### src/rtl/imm_gen_pipe.sv
// imm_gen_pipe: RISC-V immediate generator with a 1-cycle result register and
// a one-entry skid buffer. Supports XLEN of 32 or 64 only.
`default_nettype none

module imm_gen_pipe #(
  parameter int XLEN  = 64,
  parameter int CNT_W = 16
) (
  input  logic             clk,
  input  logic             reset,
  input  logic             in_valid,
  output logic             in_ready,
  input  logic [31:0]      instruction,
  output logic             out_valid,
  input  logic             out_ready,
  output logic [XLEN-1:0]  seinst,
  output logic [2:0]       fmt,
  output logic             illegal,
  output logic [CNT_W-1:0] xfer_count
);

  localparam logic       RV64    = (XLEN == 64);
  localparam logic [2:0] FMT_R   = 3'd0;
  localparam logic [2:0] FMT_I   = 3'd1;
  localparam logic [2:0] FMT_S   = 3'd2;
  localparam logic [2:0] FMT_B   = 3'd3;
  localparam logic [2:0] FMT_U   = 3'd4;
  localparam logic [2:0] FMT_J   = 3'd5;
  localparam logic [2:0] FMT_ILL = 3'd7;

  typedef struct packed {
    logic [XLEN-1:0] imm;
    logic [2:0]      fmt;
    logic            ill;
  } res_t;

  logic [6:0]         opc;
  logic [2:0]         funct3;
  logic               is_shift;
  logic signed [11:0] imm_i;
  logic signed [11:0] imm_s;
  logic signed [12:0] imm_b;
  logic signed [31:0] imm_u;
  logic signed [20:0] imm_j;
  logic [XLEN-1:0]    shamt_op;
  logic [XLEN-1:0]    shamt_w;
  res_t               dec_res;

  assign opc      = instruction[6:0];
  assign funct3   = instruction[14:12];
  assign is_shift = (funct3 == 3'b001) || (funct3 == 3'b101);
  assign imm_i    = instruction[31:20];
  assign imm_s    = {instruction[31:25], instruction[11:7]};
  assign imm_b    = {instruction[31], instruction[7], instruction[30:25],
                     instruction[11:8], 1'b0};
  assign imm_u    = {instruction[31:12], 12'b0};
  assign imm_j    = {instruction[31], instruction[19:12], instruction[20],
                     instruction[30:21], 1'b0};
  // RV64 OP-IMM shifts carry a 6-bit shamt; the word variants only 5 bits.
  assign shamt_op = RV64 ? XLEN'(instruction[25:20]) : XLEN'(instruction[24:20]);
  assign shamt_w  = XLEN'(instruction[24:20]);

  always_comb begin
    dec_res     = '0;
    dec_res.fmt = FMT_ILL;
    dec_res.ill = 1'b1;
    case (opc)
      7'b0000011, 7'b1100111, 7'b1110011: begin
        dec_res.imm = XLEN'(imm_i);
        dec_res.fmt = FMT_I;
        dec_res.ill = 1'b0;
      end
      7'b0010011: begin
        dec_res.imm = is_shift ? shamt_op : XLEN'(imm_i);
        dec_res.fmt = FMT_I;
        dec_res.ill = 1'b0;
      end
      7'b0011011: begin
        if (RV64) begin
          dec_res.imm = is_shift ? shamt_w : XLEN'(imm_i);
          dec_res.fmt = FMT_I;
          dec_res.ill = 1'b0;
        end
      end
      7'b0100011: begin
        dec_res.imm = XLEN'(imm_s);
        dec_res.fmt = FMT_S;
        dec_res.ill = 1'b0;
      end
      7'b1100011: begin
        dec_res.imm = XLEN'(imm_b);
        dec_res.fmt = FMT_B;
        dec_res.ill = 1'b0;
      end
      7'b0110111, 7'b0010111: begin
        dec_res.imm = XLEN'(imm_u);
        dec_res.fmt = FMT_U;
        dec_res.ill = 1'b0;
      end
      7'b1101111: begin
        dec_res.imm = XLEN'(imm_j);
        dec_res.fmt = FMT_J;
        dec_res.ill = 1'b0;
      end
      7'b0110011: begin
        dec_res.fmt = FMT_R;
        dec_res.ill = 1'b0;
      end
      7'b0111011: begin
        if (RV64) begin
          dec_res.fmt = FMT_R;
          dec_res.ill = 1'b0;
        end
      end
      default: ;
    endcase
  end

  res_t             out_q, out_d, skid_q, skid_d;
  logic             out_v_q, out_v_d, skid_v_q, skid_v_d;
  logic [CNT_W-1:0] cnt_q, cnt_d;
  logic             accept, xfer;

  // in_ready comes straight from the skid-valid flop, never from out_ready.
  assign in_ready = ~skid_v_q;
  assign accept   = in_valid & in_ready;
  assign xfer     = out_v_q & out_ready;

  always_comb begin
    out_d    = out_q;
    out_v_d  = out_v_q;
    skid_d   = skid_q;
    skid_v_d = skid_v_q;
    cnt_d    = cnt_q;
    if (xfer) begin
      cnt_d = cnt_q + CNT_W'(1);
    end
    if (!out_v_q || xfer) begin
      // The skid entry is older than anything arriving now, so it goes first;
      // accept cannot coincide with a full skid since in_ready is then low.
      if (skid_v_q) begin
        out_d    = skid_q;
        out_v_d  = 1'b1;
        skid_v_d = 1'b0;
      end else if (accept) begin
        out_d   = dec_res;
        out_v_d = 1'b1;
      end else begin
        out_v_d = 1'b0;
      end
    end else if (accept) begin
      skid_d   = dec_res;
      skid_v_d = 1'b1;
    end
  end

  always_ff @(posedge clk) begin
    if (reset) begin
      out_q    <= '0;
      out_v_q  <= 1'b0;
      skid_q   <= '0;
      skid_v_q <= 1'b0;
      cnt_q    <= '0;
    end else begin
      out_q    <= out_d;
      out_v_q  <= out_v_d;
      skid_q   <= skid_d;
      skid_v_q <= skid_v_d;
      cnt_q    <= cnt_d;
    end
  end

  assign out_valid  = out_v_q;
  assign seinst     = out_q.imm;
  assign fmt        = out_q.fmt;
  assign illegal    = out_q.ill;
  assign xfer_count = cnt_q;

endmodule

`default_nettype wire
### config.mk
export PLATFORM = ihp-sg13g2
export DESIGN_NAME = imm_gen_pipe
export DESIGN_NICKNAME = d
export VERILOG_FILES = /design/src/rtl/imm_gen_pipe.sv
export SDC_FILE = /design/constraint.sdc
export NUM_CORES = 1
export LEC_CHECK = 0
export BUFFER_PORTS_ARGS = -buffer_cell sg13g2_buf_2
export CAP_MARGIN = 15
export CORE_ASPECT_RATIO = 2
export CORE_MARGIN = 20
export CORE_UTILIZATION = 55
export DETAILED_ROUTE_END_ITERATION = 16
export PLACE_DENSITY = 0.84
export SYNTH_ARGS = -nofsm -noshare
export SYNTH_HDL_FRONTEND = slang
export SYNTH_SLANG_ARGS = --single-unit
### constraint.sdc
create_clock -name clk -period 1.1 [get_ports clk]
set_input_delay 0.055 -clock clk [delete_from_list [all_inputs] [get_ports clk]]
set_output_delay 0.055 -clock clk [all_outputs]
set_load 0.03 [all_outputs]
==> summary.md, run 1 <==
| Metric | Value |
|---|---|
| Routability congestion estimate | `0.553` |
| Util after Layout | `79.2%` |
| Register area share after synthesis | `49.9%` |
| Worst IR Drop VDD | `6540 uV` |
| Antenna cells | `0` |
| DR pass1 iterations | `5` |
| Slew @ Worst Pin | `0.298 ns` |
| CP Data Required Time | `1.26 ns` |
| Compound-cell area share of the yosys netlist | `20.9%` |
| Post-synthesis mux area share | `0.411%` |
| Multi-input logic area | `0.00371 sq mm` |
| Simple logic cell fraction of the synthesized area | `17.7%` |
| Failing checks | `max-fanout violations, negative setup slack` |
| Vias in the first global route | `4827` |
| Unrepaired setup endpoints after global routing | `yes` |
| Yosys top cell by area | `dfrbpq_1` |
| Die Y | `219 um` |
| Register area | `0.00442 sq mm` |
| Final worst path period need | `1.19 ns` |
| Crit path arrival time | `1.35 ns` |
| Yosys reg bits | `90` |
| Largest family of logic cells by synthesized area | `compound AO/OA/AOI/OAI gates` |
| Top cells by area, synth | `dfrbpq_1, o21ai_1, a21oi_1` |
| Synth cell count leaders | `dfrbpq_1, o21ai_1, nand2_1` |
| Fmax | `0.840 GHz` |
| Clock-pin transition on the worst setup and hold timing paths | `0.03 ns` |
| 1st-iter DRT viols | `402` |
| Period utilisation layout | `108%` |
| Vias/cell | `6.08` |
| TritonCTS clock tree | `done` |
| Largest net degree at the start of global routing | `17` |
| Critical path class | `reg -> reg` |
| Most frequent cell after synthesis | `dfrbpq_1` |
| Clock tree buffer depth | `2` |
| Remaining antenna violation count | `0` |
| DRC errors left | `0` |
| Die width | `130 um` |
| Drt total wl | `22800 um` |
| Max-cap violations | `0` |
| DIE AREA | `0.0284 sq mm` |
| Setup TNS | `-0.0901 ns` |
| Status | `complete, but fails checks` |
| Hold Fails Final Rpt | `0` |
| Setup Skew | `0.00929 ns` |
| Worst skew pair latency | `0.30 ns` |
| Post-synthesis xor/xnor area fraction | `2.63%` |
| Avg Inst Size Synth | `15.8 sq um` |
| Port-buffer cells | `121` |
| Yosys warnings | `1` |
| Final setup fails | `2` |
| H-tree depth | `4` |
| First-pass GRT wire length | `33500 um` |
| CP Capture Type | `flip-flop` |
| Core footprint | `0.0155 sq mm` |
| CTS sink cnt | `90` |
| Share of cells above drive strength 1 | `23.6%` |
| Site Rows | `46` |
| Worst hold path type | `in -> reg` |
| Mapped cell area | `0.00884 sq mm` |
| Finished Cell Area | `0.0123 sq mm` |
| Initial Utilization | `56.9%` |
| Overall Global Routing Usage | `10.5%` |
| Top-area cell type share of the netlist area | `49.9%` |
| Max_slew headroom | `88.1%` |
| Detailed placement HPWL | `17200 um` |
| Area added between synthesis and finish | `39.1%` |
| Total grt overflow | `0` |
| Root Buffer | `buf_8` |
| Post-place setup slack | `-0.147 ns` |
| Worst-path maximum fanout | `6` |
| Max-fanout violation count | `1` |
| Cell Area, Placed | `0.0109 sq mm` |
| Via count | `5259` |
| Fin. max-slew vios | `0` |
| Num CTS Buffers | `17` |
| Nets@finish | `888` |
| I/O pins | `122` |
| Filler cell count | `628` |
| Post-synth top flop | `dfrbpq_1` |
| Lkg Pwr | `302 nW` |
| Synthesized instance count | `559` |
| Wirelength per Cell | `26.3 um` |
| PwrDens | `701 mW/mm^2` |
| Initial antenna violation count | `0` |
| Tap cells | `0` |
| Setup ws final | `-0.0901 ns` |
| Crit start category | `flip-flop` |
| Cell variety after synth | `33` |
| Power Total | `8.62 mW` |
-- worst max-delay path, cell delays in order, from the launching register on --
cell      delay (ns)
dfrbpq_1        0.19
nand4_1         0.18
nor3_2          0.15
buf_8           0.11
nand4_1         0.18
xor2_1          0.15
nor2_1          0.09
-- cells by family after synthesis --
kind of cell	count (synthesis)
AOI/OAI and AO/OA	181
and+or+nand+nor	181
DFF	90
buffers and inverters	88
xor gates and xnor gates	16
muxes	2
other	1
-- power breakdown --
part / internal, mW / total (mW) / switching [mW]
Combinational: 0.279 / 0.702 / 0.423
Clock: 2.28 / 3.32 / 1.04
Sequential: 4.56 / 4.60 / 0.0377
Total: 7.12 / 8.62 / 1.50
-- state kept, by name, indices dropped and copies added, names as in the netlist --
| signal | flops |
|---|---|
| fmt | 3 |
| illegal | 1 |
| out_valid | 1 |
| seinst | 32 |
| skid_q | 36 |
| skid_v_q | 1 |
| xfer_count | 16 |
-- metrics by stage --
stage | hold slack, ns | instances
6_report | 0.00474 | 865
5_1_grt | 0.00521 | 865
4_1_cts | 0.00147 | 853
3_5_place_dp | 0.241 | 803
3_3_place_gp | 0.237 | 803
2_1_floorplan | 0.169 | 648
-- cell type report --
| type | count | area share (%) |
|---|---|---|
| inverter | 8 | 0.354 |
| clock buffer | 26 | 6.63 |
| timing repair buffer | 265 | 21.3 |
| sequential | 90 | 36.0 |
| clock inverter | 6 | 0.266 |
| tie | 90 | 5.32 |
| multi-input combinational | 380 | 30.2 |
-- per-layer routing --
metal   share of wire, %  track usage [%]  up-vias  wire length [um]
Metal1                 -                -     2518                 -
Metal5              0.25                0        -                56
Metal3                34             12.6      329              7810
Metal4               8.4            0.503        6              1900
Metal2                57             32.0     2406             13000
-- path summary, 6_finish.rpt --
kind / start / to / slack [ns] / cells after the start
hold / removal: instruction[25] / skid_q[9]$_SDFFE_PP0P_ / 0.005 / 3
hold reg to reg: seinst[25]$_SDFFE_PP0P_ / seinst[25]$_SDFFE_PP0P_ / 0.28 / 2
setup / recovery: xfer_count[4]$_SDFFE_PP0P_ / xfer_count[13]$_SDFFE_PP0P_ / -0.09 / 6
setup reg to reg: xfer_count[4]$_SDFFE_PP0P_ / xfer_count[13]$_SDFFE_PP0P_ / -0.09 / 6
-- repair_timing --
action	CTS	global route
pin swaps	0	6
hold buffers	18	0
setup buffers	0	12
endpoints found under the hold margin	32	0
resized for setup	8	23
endpoints found under the setup margin	43	52
-- layout by cell type, fill, tap and decap left out, types with 16 or more instances in the layout --
cell           netlist  layout
buf_2               11     146
tiehi                1      90
dfrbpq_1            90      84
nand2_1             65      63
a221oi_1            28      28
buf_16               0      16
a21oi_1             61      61
nor2_1              32      29
buf_1               61      90
nand3_1             23      23
dlygate4sd3_1        0      18
o21ai_1             75      75
(Power assumes the default switching activity.)
==> inputs of run 2 (changes only) <==
--- a/config.mk
+++ b/config.mk
@@ -8,7 +8,7 @@
 export BUFFER_PORTS_ARGS = -buffer_cell sg13g2_buf_2
 export CAP_MARGIN = 15
 export CORE_ASPECT_RATIO = 2
-export CORE_MARGIN = 20
+export CORE_MARGIN = 35
 export CORE_UTILIZATION = 55
 export DETAILED_ROUTE_END_ITERATION = 16
 export PLACE_DENSITY = 0.84
==> constraint.sdc (replaced) <==
create_clock -name clk -period 1.2 [get_ports clk]
set_input_delay 0.06 -clock clk [delete_from_list [all_inputs] [get_ports clk]]
set_output_delay 0.06 -clock clk [all_outputs]
set_load 0.03 [all_outputs]
==> summary.md, run 2 (synthesized netlist as in run 1, its figures left out) <==
| Metric | Value |
|---|---|
| Drt total wl | `24100 um` |
| Routability congestion estimate | `0.549` |
| Fmax | `0.857 GHz` |
| Final setup fails | `0` |
| Worst hold path type | `in -> reg` |
| Period utilisation layout | `97.2%` |
| Final worst path period need | `1.17 ns` |
| 1st-iter DRT viols | `448` |
| Worst IR Drop VDD | `8230 uV` |
| Overall Global Routing Usage | `7.95%` |
| Internal power | `6.42 mW` |
| Register area | `0.00441 sq mm` |
| Via count | `5141` |
| Antenna cells | `0` |
| Tap cells | `0` |
| Vias/cell | `6.16` |
| Clock-pin transition on the worst setup and hold timing paths | `0.03 ns` |
| Finished Cell Area | `0.0119 sq mm` |
| Fin Hold WS | `0.0373 ns` |
| Crit path arrival time | `1.34 ns` |
| DIE AREA | `0.0398 sq mm` |
| Fin. max-slew vios | `0` |
| Sw frac | `17.4%` |
| Die width | `160 um` |
| Crit start category | `flip-flop` |
| Worst-path maximum fanout | `6` |
| Multi-input logic area | `0.00369 sq mm` |
| Failing checks | `max-fanout violations` |
| CP Capture Type | `flip-flop` |
| Site Rows | `46` |
| Largest net degree at the start of global routing | `17` |
| Most flop-heavy register | `skid_q` |
| Most frequent cells in the layout | `buf_2, tiehi, dfrbpq_1, o21ai_1, buf_1` |
| Filler cell count | `640` |
| Max-fanout violation count | `1` |
| PwrDens | `652 mW/mm^2` |
| Critical path class | `reg -> reg` |
| Num CTS Buffers | `17` |
| Lkg Pwr | `317 nW` |
| Clock network fraction of design power | `37.8%` |
| Post-place setup slack | `-0.0612 ns` |
| DRC errors left | `0` |
| Remaining antenna violation count | `0` |
| I/O pins | `122` |
| Share of cells above drive strength 1 | `22.0%` |
| Detailed placement HPWL | `19200 um` |
| Root Buffer | `buf_8` |
| CTS sink cnt | `90` |
| First-pass GRT wire length | `35200 um` |
| Port-buffer cells | `121` |
| Core footprint | `0.0155 sq mm` |
| Area added between synthesis and finish | `34.9%` |
| Setup ws final | `0.0330 ns` |
| Hold Fails Final Rpt | `0` |
| Flop2flop setup slack | `0.03 ns` |
| Logic pwr share | `8.0%` |
| Status | `complete, but fails checks` |
| Util after Layout | `76.8%` |
| Commonest non-fill, non-tap cell in the layout | `buf_2` |
| Slew @ Worst Pin | `0.283 ns` |
| CP Data Required Time | `1.37 ns` |
| Largest register FFs | `36` |
| Flop pwr share | `54.2%` |
| Die Y | `249 um` |
| H-tree depth | `4` |
| Initial antenna violation count | `0` |
| Clock tree buffer depth | `2` |
| Vias in the first global route | `4732` |
| Cell Area, Placed | `0.0107 sq mm` |
| DR pass1 iterations | `4` |
| Max-cap violations | `0` |
| Worst skew pair latency | `0.30 ns` |
| P_sw | `1.35 mW` |
| Total grt overflow | `0` |
| Initial Utilization | `56.9%` |
| Nets@finish | `867` |
| Wirelength per Cell | `28.8 um` |
| Unrepaired setup endpoints after global routing | `yes` |
| Max_slew headroom | `88.7%` |
| Setup Skew | `0.00475 ns` |
| TritonCTS clock tree | `done` |
-- run 2: cell count changes in the layout (fill, tap and decap cells not counted), moves of 3 or more --
cell,delta
nor2_1,+3
buf_4,-5
nor2_2,-3
dfrbpq_2,-3
dfrbpq_1,+3
buf_1,-21
buf_8,-8
dlygate4sd3_1,+4
-- run 2: metrics by stage --
stage	instances	total power, mW	setup TNS [ns]
after global routing	835	7.97	-0.0588
after detailed placement	786	4.81	-0.303
after floorplan	648	4.58	0
final	835	7.78	0
after global placement	786	4.79	-0.00429
after CTS	833	7.79	0
-- run 2: final timing paths --
| check | depth (start not counted) | from | endpoint |
|---|---|---|---|
| setup / recovery | 8 | xfer_count[1]$_SDFFE_PP0P_ | xfer_count[8]$_SDFFE_PP0P_ |
| hold / removal | 3 | instruction[31] | skid_q[66]$_SDFFE_PP0P_ |
| setup reg to reg | 8 | xfer_count[1]$_SDFFE_PP0P_ | xfer_count[8]$_SDFFE_PP0P_ |
| hold reg to reg | 2 | seinst[21]$_SDFFE_PP0P_ | seinst[21]$_SDFFE_PP0P_ |
-- run 2: metal layers --
layer	vias to the layer above	wire length (um)	part of all wire (%)	GRT usage, %
Metal1	2474	-	-	-
Metal2	2336	13200	55	23.0
Metal3	324	8840	37	10.2
Metal4	7	2010	8.4	0.180
Metal5	-	40	0.17	0
-- run 2: power by group through the flow --
stage | logic [mW] | clock network, mW | registers [mW]
6_report | 0.623 | 2.94 | 4.22
3_3_place_gp | 0.545 | 0 | 4.25
5_1_grt | 0.676 | 3.08 | 4.22
3_5_place_dp | 0.558 | 0 | 4.25
2_1_floorplan | 0.287 | 0 | 4.29
4_1_cts | 0.607 | 2.96 | 4.21
-- run 2: what timing repair did --
action | CTS | global route
endpoints found under the hold margin | 37 | 0
setup buffers | 2 | 2
endpoints found under the setup margin | 4 | 49
pin swaps | 1 | 3
hold buffers | 22 | 0
gates resized for setup | 1 | 15
-- run 2: cell type report --
cell class | count | area share (%)
flip-flops and latches | 90 | 37.0
multi-input cells | 380 | 31.0
repair buffers | 244 | 19.6
clock buffers | 17 | 6.29
tie cells | 90 | 5.48
inverters | 8 | 0.365
clock inverters | 6 | 0.274
-- run 2: critical path, cell delays in order (launching register included) --
cell      delay [ns]
dfrbpq_2        0.20
nand4_1         0.14
buf_2           0.12
nor3_2          0.10
buf_8           0.11
buf_1           0.12
nand2_2         0.08
xor2_1          0.11
nor2_1          0.06
==> inputs of run 3 (changes only) <==
--- a/config.mk
+++ b/config.mk
@@ -9,9 +9,9 @@
 export CAP_MARGIN = 15
 export CORE_ASPECT_RATIO = 2
 export CORE_MARGIN = 35
-export CORE_UTILIZATION = 55
+export CORE_UTILIZATION = 40
 export DETAILED_ROUTE_END_ITERATION = 16
-export PLACE_DENSITY = 0.84
+export PLACE_DENSITY = 0.64
 export SYNTH_ARGS = -nofsm -noshare
 export SYNTH_HDL_FRONTEND = slang
 export SYNTH_SLANG_ARGS = --single-unit
==> summary.md, run 3 (synthesized netlist as in run 1, its figures left out) <==
| Metric | Value |
|---|---|
| PwrDens | `651 mW/mm^2` |
| Lkg Pwr | `657 nW` |
| Largest register FFs | `36` |
| Worst r2r src | `skid_v_q$_SDFFE_PP0P_` |
| Core footprint | `0.0214 sq mm` |
| Die Y | `280 um` |
| H-tree depth | `4` |
| Antenna cells | `0` |
| Area added between synthesis and finish | `35.3%` |
| Worst IR Drop VDD | `7920 uV` |
| Max-fanout violation count | `1` |
| Vias/cell | `5.85` |
| Crit path arrival time | `1.26 ns` |
| Hold Fails Final Rpt | `0` |
| Num CTS Buffers | `17` |
| Power Total | `7.78 mW` |
| DRC errors left | `0` |
| Setup Skew | `0.00388 ns` |
| DIE AREA | `0.0491 sq mm` |
| Share of cells above drive strength 1 | `22.9%` |
| Period utilisation layout | `92.6%` |
| Detailed placement HPWL | `19700 um` |
| DR pass1 iterations | `4` |
| Internal power | `6.43 mW` |
| Worst skew pair latency | `0.30 ns` |
| Multi-input logic area | `0.00371 sq mm` |
| I/O pins | `122` |
| Max-cap violations | `0` |
| Port-buffer cells | `121` |
| TritonCTS clock tree | `done` |
| CTS sink cnt | `90` |
| Initial Utilization | `41.4%` |
| Most frequent cells in the layout | `buf_2, tiehi, dfrbpq_1, o21ai_1` |
| Hold depth | `3` |
| Worst R2R End | `seinst[19]$_SDFFE_PP0P_` |
| Initial antenna violation count | `0` |
| Slew @ Worst Pin | `0.316 ns` |
| Drt total wl | `23700 um` |
| Largest net degree at the start of global routing | `17` |
| Clock tree buffer depth | `2` |
| Status | `complete, but fails checks` |
| Fin. max-slew vios | `0` |
| WHS Endpoint | `skid_q[24]$_SDFFE_PP0P_` |
| Max_slew headroom | `87.4%` |
| Total grt overflow | `0` |
| Site Rows | `54` |
| Critical path class | `reg -> reg` |
| Fmax | `0.900 GHz` |
| Register area | `0.00441 sq mm` |
| Most flop-heavy register | `skid_q` |
| Root Buffer | `buf_8` |
| First-pass GRT wire length | `34500 um` |
| Util after Layout | `56.0%` |
| Logic pwr share | `8.1%` |
| Overall Global Routing Usage | `6.38%` |
| Flop2flop setup slack | `0.09 ns` |
| Crit start category | `flip-flop` |
| Setup TNS | `0 ns` |
| Final setup fails | `0` |
| Clock-pin transition on the worst setup and hold timing paths | `0.03 ns` |
| Worst hold path type | `in -> reg` |
| Vias in the first global route | `4683` |
| Fin Hold WS | `0.0259 ns` |
| Routability congestion estimate | `0.520` |
| Clock network fraction of design power | `37.7%` |
| Worst r2r path cells | `6` |
| Flop pwr share | `54.2%` |
| Wirelength per Cell | `28.5 um` |
| Final worst path period need | `1.11 ns` |
| Tap cells | `0` |
| 1st-iter DRT viols | `315` |
| Worst-path maximum fanout | `7` |
| Die width | `175 um` |
| Failing checks | `max-fanout violations` |
| P_sw | `1.35 mW` |
| Hold Path Origin | `instruction[20]` |
| Sw frac | `17.3%` |
| Filler cell count | `1209` |
| CP Data Required Time | `1.35 ns` |
| Nets@finish | `863` |
| Commonest non-fill, non-tap cell in the layout | `buf_2` |
| Via count | `4861` |
| CP Capture Type | `flip-flop` |
| Remaining antenna violation count | `0` |
[run 3: area by class of cell]
cell class / instances / area share, %
clock buffers: 17 / 6.27
clock inverters: 6 / 0.273
inverters: 8 / 0.380
multi-input cells: 380 / 31.0
flip-flops and latches: 90 / 36.9
tie cells: 90 / 5.47
repair buffers: 240 / 19.7
[run 3: worst max path at each step]
stage                                    start                           to  cells past startpoint
global route        xfer_count[5]$_SDFFE_PP0P_   xfer_count[9]$_SDFFE_PP0P_                      6
finish                   skid_v_q$_SDFFE_PP0P_      seinst[19]$_SDFFE_PP0P_                      6
CTS                      skid_v_q$_SDFFE_PP0P_                     in_ready                      4
detailed placement              instruction[6]      seinst[29]$_SDFFE_PP0P_                      8
floorplan           xfer_count[0]$_SDFFE_PP0P_  xfer_count[10]$_SDFFE_PP0P_                      6
global placement                instruction[0]       seinst[2]$_SDFFE_PP0P_                      6
[run 3: per-stage QoR]
step                      worst slack, ns  cells  instance area, sq um
after floorplan                    0.0369    648                  9480
after global placement            -0.0536    784                 10700
after detailed placement          -0.0670    784                 10700
after CTS                          0.0139    830                 11900
after global routing             -0.00556    831                 12000
final                              0.0891    831                 12000
[run 3: power by group through the flow]
stage | clock network [mW] | logic, mW | registers [mW]
after floorplan | 0 | 0.287 | 4.29
after global placement | 0 | 0.565 | 4.25
after detailed placement | 0 | 0.574 | 4.25
after CTS | 2.98 | 0.617 | 4.21
after global routing | 3.10 | 0.685 | 4.22
final | 2.93 | 0.627 | 4.22
[run 3: per-layer routing]
| metal | vias up | routed length (um) | global-route usage (%) |
|---|---|---|---|
| Metal5 | - | 3 | 0 |
| Metal4 | 2 | 1010 | 0 |
| Metal3 | 169 | 8770 | 8.30 |
| Metal2 | 2228 | 13900 | 18.3 |
| Metal1 | 2462 | - | - |
[run 3: worst max-delay path: stages (launching register included)]
cell      delay [ns]
dfrbpq_1        0.23
nor2_2          0.09
nor2_2          0.07
buf_1           0.13
buf_1           0.19
o21ai_1         0.08
a221oi_1        0.16
[run 3: timing repair]
item	CTS	global route
hold buffers	19	0
gates resized for setup	2	14
endpoints found under the hold margin	34	0
setup endpoints to repair	12	40
pin swaps	1	4
setup buffers	4	1
